--- src/rtl/sd_spi_arbiter.sv ---
// Two-requester SD-card SPI arbiter: round-robin ownership with a chip-select gap
// between owners, plus a mode-0 (MSB first, sample on rise) byte shifter.
module sd_spi_arbiter #(
  parameter int unsigned DIV = 2,
  parameter int unsigned GAP = 2
) (
  input  logic       clk,
  input  logic       rst,
  output logic       sdcs_n,
  output logic       sdclk,
  output logic       sddo,
  input  logic       sddi,
  input  logic [1:0] sel,
  input  logic [1:0] start,
  input  logic [7:0] wrdata0,
  input  logic [7:0] wrdata1,
  output logic [1:0] grant,
  output logic [1:0] done,
  output logic [7:0] rddata
);

  localparam logic [1:0] StFree    = 2'd0;
  localparam logic [1:0] StOwned   = 2'd1;
  localparam logic [1:0] StGapWait = 2'd2;

  localparam logic XfIdle  = 1'b0;
  localparam logic XfShift = 1'b1;

  localparam logic [7:0] HalfReload = 8'(DIV - 1);
  localparam logic [7:0] GapReload  = 8'(GAP - 1);

  logic [1:0] own_q, own_d;
  logic [1:0] grant_q, grant_d;
  logic       last_q, last_d;
  logic [7:0] gap_q, gap_d;
  logic       cs_n_q, cs_n_d;

  logic       xf_q, xf_d;
  logic [7:0] tx_q, tx_d;
  logic [7:0] rx_q, rx_d;
  logic [7:0] half_q, half_d;
  logic [2:0] bit_q, bit_d;
  logic       sdclk_q, sdclk_d;
  logic [1:0] done_q, done_d;
  logic [7:0] rddata_q, rddata_d;

  logic owner;
  logic release_own;
  logic accept;

  assign owner       = grant_q[1];
  assign release_own = (own_q == StOwned) && !sel[owner] && (xf_q == XfIdle);
  // A start from an owner that is dropping sel in the same cycle would run with cs_n high.
  assign accept      = (xf_q == XfIdle) && ((start & grant_q & sel) != 2'b00);

  always_comb begin
    own_d   = own_q;
    grant_d = grant_q;
    last_d  = last_q;
    gap_d   = gap_q;
    case (own_q)
      StFree: begin
        if (sel != 2'b00) begin
          own_d = StOwned;
          if (sel == 2'b11) begin
            grant_d = last_q ? 2'b01 : 2'b10;
            last_d  = ~last_q;
          end else begin
            grant_d = sel;
            last_d  = sel[1];
          end
        end
      end
      StOwned: begin
        if (release_own) begin
          own_d   = StGapWait;
          grant_d = 2'b00;
          gap_d   = GapReload;
        end
      end
      StGapWait: begin
        if (gap_q == 8'd0) begin
          own_d = StFree;
        end else begin
          gap_d = gap_q - 8'd1;
        end
      end
      default: begin
        own_d   = StFree;
        grant_d = 2'b00;
      end
    endcase
    cs_n_d = (grant_d == 2'b00);
  end

  always_comb begin
    xf_d     = xf_q;
    tx_d     = tx_q;
    rx_d     = rx_q;
    half_d   = half_q;
    bit_d    = bit_q;
    sdclk_d  = sdclk_q;
    done_d   = 2'b00;
    rddata_d = rddata_q;
    if (xf_q == XfIdle) begin
      if (accept) begin
        xf_d    = XfShift;
        tx_d    = grant_q[1] ? wrdata1 : wrdata0;
        half_d  = HalfReload;
        bit_d   = 3'd0;
        sdclk_d = 1'b0;
      end
    end else begin
      if (half_q == 8'd0) begin
        half_d  = HalfReload;
        sdclk_d = ~sdclk_q;
        if (!sdclk_q) begin
          rx_d = {rx_q[6:0], sddi};
        end else if (bit_q == 3'd7) begin
          // Eighth falling edge: byte complete; owner cannot change while shifting.
          xf_d     = XfIdle;
          rddata_d = rx_q;
          done_d   = grant_q;
        end else begin
          tx_d  = {tx_q[6:0], 1'b0};
          bit_d = bit_q + 3'd1;
        end
      end else begin
        half_d = half_q - 8'd1;
      end
    end
  end

  always_ff @(posedge clk) begin
    if (rst) begin
      own_q    <= StFree;
      grant_q  <= 2'b00;
      last_q   <= 1'b1;
      gap_q    <= 8'd0;
      cs_n_q   <= 1'b1;
      xf_q     <= XfIdle;
      tx_q     <= 8'h00;
      rx_q     <= 8'h00;
      half_q   <= 8'd0;
      bit_q    <= 3'd0;
      sdclk_q  <= 1'b0;
      done_q   <= 2'b00;
      rddata_q <= 8'h00;
    end else begin
      own_q    <= own_d;
      grant_q  <= grant_d;
      last_q   <= last_d;
      gap_q    <= gap_d;
      cs_n_q   <= cs_n_d;
      xf_q     <= xf_d;
      tx_q     <= tx_d;
      rx_q     <= rx_d;
      half_q   <= half_d;
      bit_q    <= bit_d;
      sdclk_q  <= sdclk_d;
      done_q   <= done_d;
      rddata_q <= rddata_d;
    end
  end

  assign sdcs_n = cs_n_q;
  assign sdclk  = sdclk_q;
  assign sddo   = (xf_q == XfShift) ? tx_q[7] : 1'b1;
  assign grant  = grant_q;
  assign done   = done_q;
  assign rddata = rddata_q;

endmodule

--- config.mk ---
export PLATFORM = asap7
export DESIGN_NAME = sd_spi_arbiter
export DESIGN_NICKNAME = d
export VERILOG_FILES = /design/src/rtl/sd_spi_arbiter.sv
export SDC_FILE = /design/constraint.sdc
export NUM_CORES = 1
export LEC_CHECK = 0
export BUFFER_PORTS_ARGS = -buffer_cell BUFx2_ASAP7_75t_R
export CORE_MARGIN = 0.75
export CORE_UTILIZATION = 58
export CORNER = BC
export DETAILED_ROUTE_END_ITERATION = 10
export GPL_ROUTABILITY_DRIVEN = 1
export GPL_TIMING_DRIVEN = 0
export PLACE_DENSITY_LB_ADDON = 0.1
export RECOVER_POWER = 100
export SLEW_MARGIN = 20
export SYNTH_ARGS = -nofsm -noshare
export SYNTH_HDL_FRONTEND = slang
export SYNTH_SLANG_ARGS = --single-unit
--- constraint.sdc ---
# times in ps, capacitances in fF
create_clock -name clk -period 245 [get_ports clk]
set_input_delay 12.25 -clock clk [delete_from_list [all_inputs] [get_ports clk]]
set_output_delay 12.25 -clock clk [all_outputs]
set_load 1 [all_outputs]
==> impl_metrics.toml, run 1 <==
[setup_path]
slowest_stage = "DFFHQNx1"
reg2reg_to = "tx_q[5]$_SDFFE_PP0P_"
r2r-start = "half_q[2]$_SDFFE_PP0P_"
crit_path_cell_trace = "AND5x1, AND4x1, AOI22x1, BUFx2, NAND2x1, OA211x2"
slowest_delay_ps = 53
end_kind = "flop"
r2r_setup_slack_ps = 12
worstPathArrival_ps = 268
crit_fanout = 10
crit_type = "reg2reg"
critPathLaunchType = "flop"
crit_family = "simple AND/OR/NAND/NOR gates"
r2r_cells = 6
required_ps = 280
critPathBufInv = 1

[clocking]
htreeDepth = 2
tritoncts = "done"
cts-buffers-inserted = 5
postCtsSetupBuffers = 0
ctsHoldBuffers = 5
clkTransAtPathRegs_ps = 38
root_buffer = "BUFx2"
cts_resized = 0
numClockSinks = 53
clock_path_buffers = 2
clk-insertion-delay-late_ps = 45

[placed_design]
io_buffers = 36
place_ws_ps = 23.05
placed_cell_area_um2 = 41.48
dp_cells = 380
gp_congestion = 0.5524
hpwlAfterDp_um = 448.5

[sta]
tightest_slew_ps = 68.97
tns_ps = 0
worst_clock_skew_ps = 4.291
timing.hold.ws_ps = 1.919
setup_slack_ps = 12.45
period_share = 0.9492
rsz0062_at_grt = "no"
relSlewSlack = 0.7845
drv_slew = 0
hold_viol = 0
fin_crit_ps = 232.6
setup_viol = 0
fmax_ghz = 4.300

[global_route]
grt_pass1_vias = 2603
grt_max_degree = 19
grt-ovfl-total = 0
grt_pass1_wl_um = 1065
grt_usage = 0.09037

[synth]
yosys.area.top_type_share = 0.4158
ys_seq_elements = 53
synth_nets = 309
netlist_instances = 286
netlist_top_cells_area = "DFFHQNx1, OA211x2, NAND2x1"
syn_area_um2 = 37.16
yosysWarnings = 1
synth_area_leader_cell = "DFFHQNx1"
synth-seq-area-share = 0.4158
synth.distinct_cells = 29
avgSynthCellArea_um2 = 0.1299

[job]
max_cap_viol_count = 0

[layout]
stdcell_count = 393
final_cell_mix = "BUFx2, DFFHQNx1, INVx1"
layout-drive-gt1-share = 0.3463
fin_nets = 357
design_area_um2 = 43.04
layout_commonest_cell = "BUFx2"
finish.utilization = 0.6878
area_growth_pct = 15.81
insertedDiodeCount = 0

[die]
core_area_um2 = 62.58
dieArea_um2 = 90.33
row_count = 29
ios = 38
start_util = 0.5939
die_h_um = 9.504
die_w_um = 9.504

[routing]
via_per_inst = 6.631
wire_per_inst_um = 1.583
route.detailed.drc = 0
dr.pass1.iters = 3
wl_um = 622
vias = 2606
drt-initial-drc-count = 57
ant_nets = 0

[worst_hold_path]
hp-start = "sel[0]"
min_path_type = "in2reg"
min_path_cells = 3
hold_end = "own_q[0]$_SDFFE_PP0P_"

[power]
switching_share = 0.2797
power_frac_comb = 0.172
seqPwrFrac = 0.522
ir_drop_mv = 6.473
pwr_density_cell_mw_per_mm2 = 15850
switchingPower_mw = 0.1908
total_power_mw = 0.6822
p_clk_frac = 0.306
p_int_mw = 0.4914
p_leak_nw = 26.40

[run_status]
status = "complete, no violations"
-- tightest hold or removal path, cell delays in order --
cell and delay (ps):
BUFx2 15, OR3x1 21, AND4x1 13
-- layout make-up --
| cell class | count | area (µm²) |
|---|---|---|
| repair buffers | 41 | 2.989 |
| multi-input cells | 175 | 18.60 |
| clock inverters | 2 | 0.4228 |
| plain buffers | 16 | 1.239 |
| inverters | 42 | 1.837 |
| flip-flops and latches | 53 | 15.45 |
| clock buffers | 6 | 0.8019 |
| fillers | 364 | 19.54 |
| well taps | 58 | 1.691 |
-- routing by layer --
layer,vias to the layer above,GRT usage,wire [µm]
M1,1085,-,-
M2,1379,0.1978,248
M3,113,0.1904,313
M4,29,0.02208,37
M5,0,0.02788,23
M6,0,0,0
M7,-,0,0
-- cell families (layout without fill, tap and decap cells) --
| family | count (synthesis) | after routing | synth area share |
|---|---|---|---|
| AO/OA/AOI/OAI | 94 | 94 | 0.3017 |
| buffers and inverters | 58 | 107 | 0.08317 |
| flip-flops | 53 | 53 | 0.4158 |
| AND/OR/NAND/NOR | 81 | 81 | 0.1993 |
-- flip-flops by register name, indices dropped and copies added, names as in the netlist --
| signal | flops |
|---|---|
| rx_q | 8 |
| sdcs_n | 1 |
| xf_q | 1 |
| rddata | 8 |
| own_q | 2 |
| grant | 2 |
| last_q | 1 |
| half_q | 8 |
| tx_q | 8 |
| bit_q | 3 |
| done | 2 |
| gap_q | 8 |
| sdclk | 1 |
-- synth_stat cells --
cell type	n
AO33x2	1
OAI22x1	8
OA21x2	7
AOI21x1	17
NAND3x1	1
BUFx2	14
AO21x1	14
AO221x1	2
BUFx3	1
DFFHQNx1	53
BUFx6f	1
AO22x1	1
AOI22x1	1
OAI21x1	5
AND4x1	6
AND4x2	2
OR3x1	6
AO221x2	1
AND2x2	5
AND3x1	9
NOR2x1	7
OA211x2	31
OR2x2	4
OR3x4	1
AOI211x1	6
OR4x1	2
INVx1	42
AND5x1	1
NAND2x1	37
-- how the worst max path moves through the flow --
stage / from / to / slack, ps / depth (start not counted)
6_report: half_q[2]$_SDFFE_PP0P_ / tx_q[5]$_SDFFE_PP0P_ / 12 / 6
5_1_grt: half_q[2]$_SDFFE_PP0P_ / tx_q[5]$_SDFFE_PP0P_ / 6 / 6
4_1_cts: half_q[2]$_SDFFE_PP0P_ / tx_q[5]$_SDFFE_PP0P_ / 20 / 6
3_5_place_dp: half_q[2]$_SDFFE_PP0P_ / tx_q[5]$_SDFFE_PP0P_ / 23 / 6
2_1_floorplan: half_q[2]$_SDFFE_PP0P_ / tx_q[5]$_SDFFE_PP0P_ / 37 / 6
3_3_place_gp: half_q[2]$_SDFFE_PP0P_ / tx_q[6]$_SDFFE_PP0P_ / 25 / 6
-- power groups by stage --
| stage | combinational [mW] | clock, mW | sequential, mW |
|---|---|---|---|
| final | 0.117 | 0.209 | 0.356 |
| after floorplan | 0.0955 | 0 | 0.367 |
| after detailed placement | 0.115 | 0 | 0.368 |
| after CTS | 0.118 | 0.212 | 0.356 |
| after global routing | 0.123 | 0.220 | 0.357 |
| after global placement | 0.115 | 0 | 0.368 |
No activity file was read; power rests on OpenSTA's default activity.
==> inputs of run 2 (changes only) <==
--- a/config.mk
+++ b/config.mk
@@ -13,7 +13,6 @@
 export GPL_ROUTABILITY_DRIVEN = 1
 export GPL_TIMING_DRIVEN = 0
 export PLACE_DENSITY_LB_ADDON = 0.1
-export RECOVER_POWER = 100
 export SLEW_MARGIN = 20
 export SYNTH_ARGS = -nofsm -noshare
 export SYNTH_HDL_FRONTEND = slang
==> run 2 against run 1 <==
  * Sequential cell count is the same
  * Fmax grew 2.2%
  * Highest routed layer unchanged
  * Combinational power is essentially flat
  * Worst setup slack gained 4.9 ps
  * Sequential power is essentially flat
  * Final cell count is the same
  * Critical path depth is the same
  * Clock power is essentially flat
  * Clock-buffer cell count is the same
  * Clock skew grew 0.15 ps
  * Hold slack gained 0.30 ps
  * Design area is essentially flat
==> impl_metrics.toml, run 2 (synthesis gave the netlist of run 1 again) <==
[routing]
wl_um = 620
ant_nets = 0
dr.pass1.iters = 3
via_per_inst = 6.593
vias = 2591
wire_per_inst_um = 1.578
drt-initial-drc-count = 57
route.detailed.drc = 0

[setup_path]
startpoint = "half_q[2]$_SDFFE_PP0P_"
worstPathArrival_ps = 263
crit_fanout = 10
r2r_setup_slack_ps = 17
reg2reg_to = "tx_q[5]$_SDFFE_PP0P_"
critPathCapture = "tx_q[5]$_SDFFE_PP0P_"
r2r_cells = 6
required_ps = 281
r2r-start = "half_q[2]$_SDFFE_PP0P_"
crit_type = "reg2reg"
critPathLaunchType = "flop"
end_kind = "flop"

[die]
ios = 38
die_h_um = 9.504
die_w_um = 9.504
row_count = 29
start_util = 0.5939
core_area_um2 = 62.58
dieArea_um2 = 90.33

[global_route]
grt_pass1_vias = 2603
grt_usage = 0.09037
grt-ovfl-total = 0
grt_max_degree = 19
grt_pass1_wl_um = 1065

[clocking]
cts-buffers-inserted = 5
tritoncts = "done"
root_buffer = "BUFx2"
clkTransAtPathRegs_ps = 38
cts_resized = 0
clock_path_buffers = 2
htreeDepth = 2
clk-insertion-delay-late_ps = 45
numClockSinks = 53

[sta]
fmax_ghz = 4.394
period_share = 0.9290
drv_slew = 0
relSlewSlack = 0.7845
fin_crit_ps = 227.6
setup_viol = 0
tns_ps = 0
tightest_slew_ps = 68.97
timing.hold.ws_ps = 2.214
rsz0062_at_grt = "no"
hold_viol = 0
worst_clock_skew_ps = 4.443

[power]
p_leak_nw = 26.49
switchingPower_mw = 0.1906
switching_share = 0.2793
total_power_mw = 0.6824
seqPwrFrac = 0.522
power_frac_comb = 0.172
ir_drop_mv = 6.473
p_clk_frac = 0.306
p_int_mw = 0.4918
pwr_density_cell_mw_per_mm2 = 15850

[layout]
fin_nets = 357
insertedDiodeCount = 0
layout-drive-gt1-share = 0.3493
final_cell_mix = "BUFx2, DFFHQNx1, INVx1"
layout_commonest_cell = "BUFx2"
fillCellCount = 364
area_growth_pct = 15.89

[placed_design]
gp_congestion = 0.5524
io_buffers = 36
hpwlAfterDp_um = 448.5

[run_status]
status = "complete, no violations"

[job]
max_cap_viol_count = 0

[worst_hold_path]
min_path_type = "in2reg"
[run 2: cell types whose count changed in the layout (fill, tap and decap cells not counted)]
cell / change
AND4x1: -1
AND4x2: +1
BUFx2: -1
BUFx3: +1
[run 2: metal layers]
metal,global-route usage,wire (µm),up-vias
M7,0,0,-
M6,0,0,0
M5,0.02788,23,0
M4,0.02208,37,29
M3,0.1904,312,106
M2,0.1978,247,1371
M1,-,-,1085
[run 2: worst min-delay path by stage]
stage,from,to,slack (ps),depth (start not counted)
6_report,sel[0],own_q[0]$_SDFFE_PP0P_,2,3
5_1_grt,sel[0],own_q[0]$_SDFFE_PP0P_,2,3
4_1_cts,sel[0],own_q[0]$_SDFFE_PP0P_,2,3
3_5_place_dp,rst,half_q[2]$_SDFFE_PP0P_,31,2
3_3_place_gp,rst,half_q[2]$_SDFFE_PP0P_,31,2
2_1_floorplan,sddi,rx_q[0]$_SDFFE_PP0P_,23,1
[run 2: area by class of cell]
class,instances,area (µm²),share of cell area
Tap cell,58,1.691,0.03927
Buffer,16,1.254,0.02911
Sequential cell,53,15.45,0.3588
Inverter,42,1.837,0.04265
Clock inverter,2,0.4228,0.009817
Timing Repair Buffer,41,2.989,0.06940
Clock buffer,6,0.8019,0.01862
Multi-Input combinational cell,175,18.62,0.4323
[run 2: repair_timing]
| item | in CTS | in global routing |
|---|---|---|
| hold buffers | 5 | 0 |
| hold endpoints to repair | 8 | 0 |
| setup buffers | 0 | 0 |
[run 2: power by group through the flow]
stage / logic, mW / registers (mW) / clock network [mW]
floorplan: 0.0955 / 0.367 / 0
global placement: 0.115 / 0.368 / 0
detailed placement: 0.115 / 0.368 / 0
CTS: 0.118 / 0.356 / 0.212
global route: 0.124 / 0.357 / 0.220
finish: 0.118 / 0.356 / 0.209
[run 2: per-stage QoR]
stage	cells	setup slack, ps	utilization	cell area [µm²]
2_1_floorplan	286	36.76	-	37.16
3_3_place_gp	380	24.86	0.6629	41.48
3_5_place_dp	380	23.05	0.6629	41.48
4_1_cts	393	19.78	0.6883	43.07
5_1_grt	393	10.91	0.6883	43.07
6_report	393	17.39	0.6883	43.07
[run 2: critical path, stage by stage, from the launching register on]
cell and delay [ps]:
DFFHQNx1 53, AND5x1 44, AND4x1 32, AOI22x1 27
BUFx3 29, NAND2x1 10, OA211x2 20
==> inputs of run 3 (changes only) <==
--- a/config.mk
+++ b/config.mk
@@ -12,7 +12,7 @@
 export DETAILED_ROUTE_END_ITERATION = 10
 export GPL_ROUTABILITY_DRIVEN = 1
 export GPL_TIMING_DRIVEN = 0
-export PLACE_DENSITY_LB_ADDON = 0.1
+export PLACE_DENSITY = 0.81
 export SLEW_MARGIN = 20
 export SYNTH_ARGS = -nofsm -noshare
 export SYNTH_HDL_FRONTEND = slang
==> run 3 against run 2 <==
  * Utilization up 0.70 points
  * Combinational power about the same
  * Power up 7.9%
  * Register-to-register slack about the same
  * Global-route usage down 0.12 points
  * First-iteration DRC count down 8.8%
  * Fmax up 0.66%
  * Design area up 1.0%
  * Worst setup slack better by 1.5 ps
  * Non-clock buffer count up 1
==> impl_metrics.toml, run 3 (synthesis gave the netlist of run 1 again) <==
[run_status]
status = "complete, no violations"

[worst_hold_path]
min_path_type = "in2reg"
min_path_cells = 4

[job]
max_cap_viol_count = 0

[routing]
drt-initial-drc-count = 52
ant_nets = 0
wl_um = 613
via_per_inst = 6.675
route.detailed.drc = 0
wire_per_inst_um = 1.556
vias = 2630
dr.pass1.iters = 2

[sta]
worst_clock_skew_ps = 5.044
setup_viol = 0
fmax_ghz = 4.423
tightest_slew_ps = 67.29
fin_crit_ps = 226.1
hold_viol = 0
timing.hold.ws_ps = 3.649
rsz0062_at_grt = "no"
relSlewSlack = 0.7897
setup_slack_ps = 18.89
drv_slew = 0
period_share = 0.9229
tns_ps = 0

[die]
row_count = 29
start_util = 0.5939
dieArea_um2 = 90.33
core_area_um2 = 62.58
die_w_um = 9.504
ios = 38
die_h_um = 9.504

[setup_path]
critPathBufInv = 1
required_ps = 281
crit_fanout = 10
slowest_stage = "DFFHQNx1"
critPathLaunchType = "flop"
slowest_delay_ps = 53
r2r_cells = 6
cp.depth = 6
end_kind = "flop"
crit_family = "simple AND/OR/NAND/NOR gates"
crit_type = "reg2reg"
worstPathArrival_ps = 262
crit_path_cell_trace = "AND5x1, AND4x1, AOI22x1, BUFx3, NAND2x1, OA211x2"

[global_route]
grt_pass1_vias = 2578
grt_usage = 0.08920
grt-ovfl-total = 0
grt_pass1_wl_um = 1054
grt_max_degree = 19

[clocking]
clkTransAtPathRegs_ps = 40
htreeDepth = 2
clock_path_buffers = 2
cts-buffers-inserted = 5
clk-insertion-delay-late_ps = 45
tritoncts = "done"
root_buffer = "BUFx2"
numClockSinks = 53
postCtsSetupBuffers = 0

[placed_design]
io_buffers = 36
placed_cell_area_um2 = 41.48
hpwlAfterDp_um = 437.8
gp_congestion = 0.5376
place_ws_ps = 25.15

[power]
ir_drop_mv = 5.643
p_int_mw = 0.5439
pwr_density_cell_mw_per_mm2 = 16930
p_clk_frac = 0.357
seqPwrFrac = 0.484
power_frac_comb = 0.160
switching_share = 0.2615
p_leak_nw = 26.93
switchingPower_mw = 0.1926

[layout]
insertedDiodeCount = 0
fillCellCount = 355
layout-drive-gt1-share = 0.3512
layout_commonest_cell = "BUFx2"
area_growth_pct = 17.07
finish.utilization = 0.6952
design_area_um2 = 43.51
final_cell_mix = "BUFx2, DFFHQNx1, INVx1"
fin_nets = 358
run 3: final cells by class:
| class | instances | area, µm² | area share |
|---|---|---|---|
| plain buffers | 16 | 1.254 | 0.02882 |
| multi-input cells | 175 | 18.62 | 0.4280 |
| flip-flops and latches | 53 | 15.45 | 0.3552 |
| inverters | 42 | 1.837 | 0.04223 |
| well taps | 58 | 1.691 | 0.03887 |
| clock buffers | 7 | 1.239 | 0.02849 |
| repair buffers | 42 | 3.062 | 0.07038 |
| clock inverters | 1 | 0.3499 | 0.008043 |
run 3: repair_timing:
action | in CTS | in global routing
gates resized for setup | 0 | 0
hold endpoints to repair | 8 | 1
hold buffers | 5 | 1
run 3: power by group through the flow:
stage / Clock [mW] / Combinational [mW] / Sequential [mW]
floorplan: 0 / 0.0955 / 0.367
global placement: 0 / 0.114 / 0.368
detailed placement: 0 / 0.115 / 0.369
CTS: 0.264 / 0.117 / 0.356
global route: 0.273 / 0.124 / 0.357
finish: 0.263 / 0.118 / 0.356
run 3: metal layers:
metal	wire length, µm	global-route usage	part of all wire
M2	250	0.1992	0.41
M3	297	0.1798	0.48
M4	41	0.02530	0.067
M5	24	0.03029	0.039
M6	0	0	0
M7	0	0	0
run 3: path summary, 6_finish.rpt:
kind	from	endpoint	slack (ps)
max	half_q[2]$_SDFFE_PP0P_	tx_q[6]$_SDFFE_PP0P_	19
max reg2reg	half_q[2]$_SDFFE_PP0P_	tx_q[6]$_SDFFE_PP0P_	19
min reg2reg	rx_q[3]$_SDFFE_PP0P_	rddata[3]$_SDFFE_PP0P_	37
min	rst	grant[1]$_SDFF_PP0_	4
run 3: per-stage QoR:
step / std cells / total power, mW
6_report: 394 / 0.7366
5_1_grt: 394 / 0.7547
4_1_cts: 393 / 0.7372
3_5_place_dp: 380 / 0.4835
3_3_place_gp: 380 / 0.4826
2_1_floorplan: 286 / 0.4628
run 3: worst min-delay path: cells and delay by family:
family,cells,cell delay (ps)
AOI/OAI and AO/OA,1,17
buffers and inverters,3,33
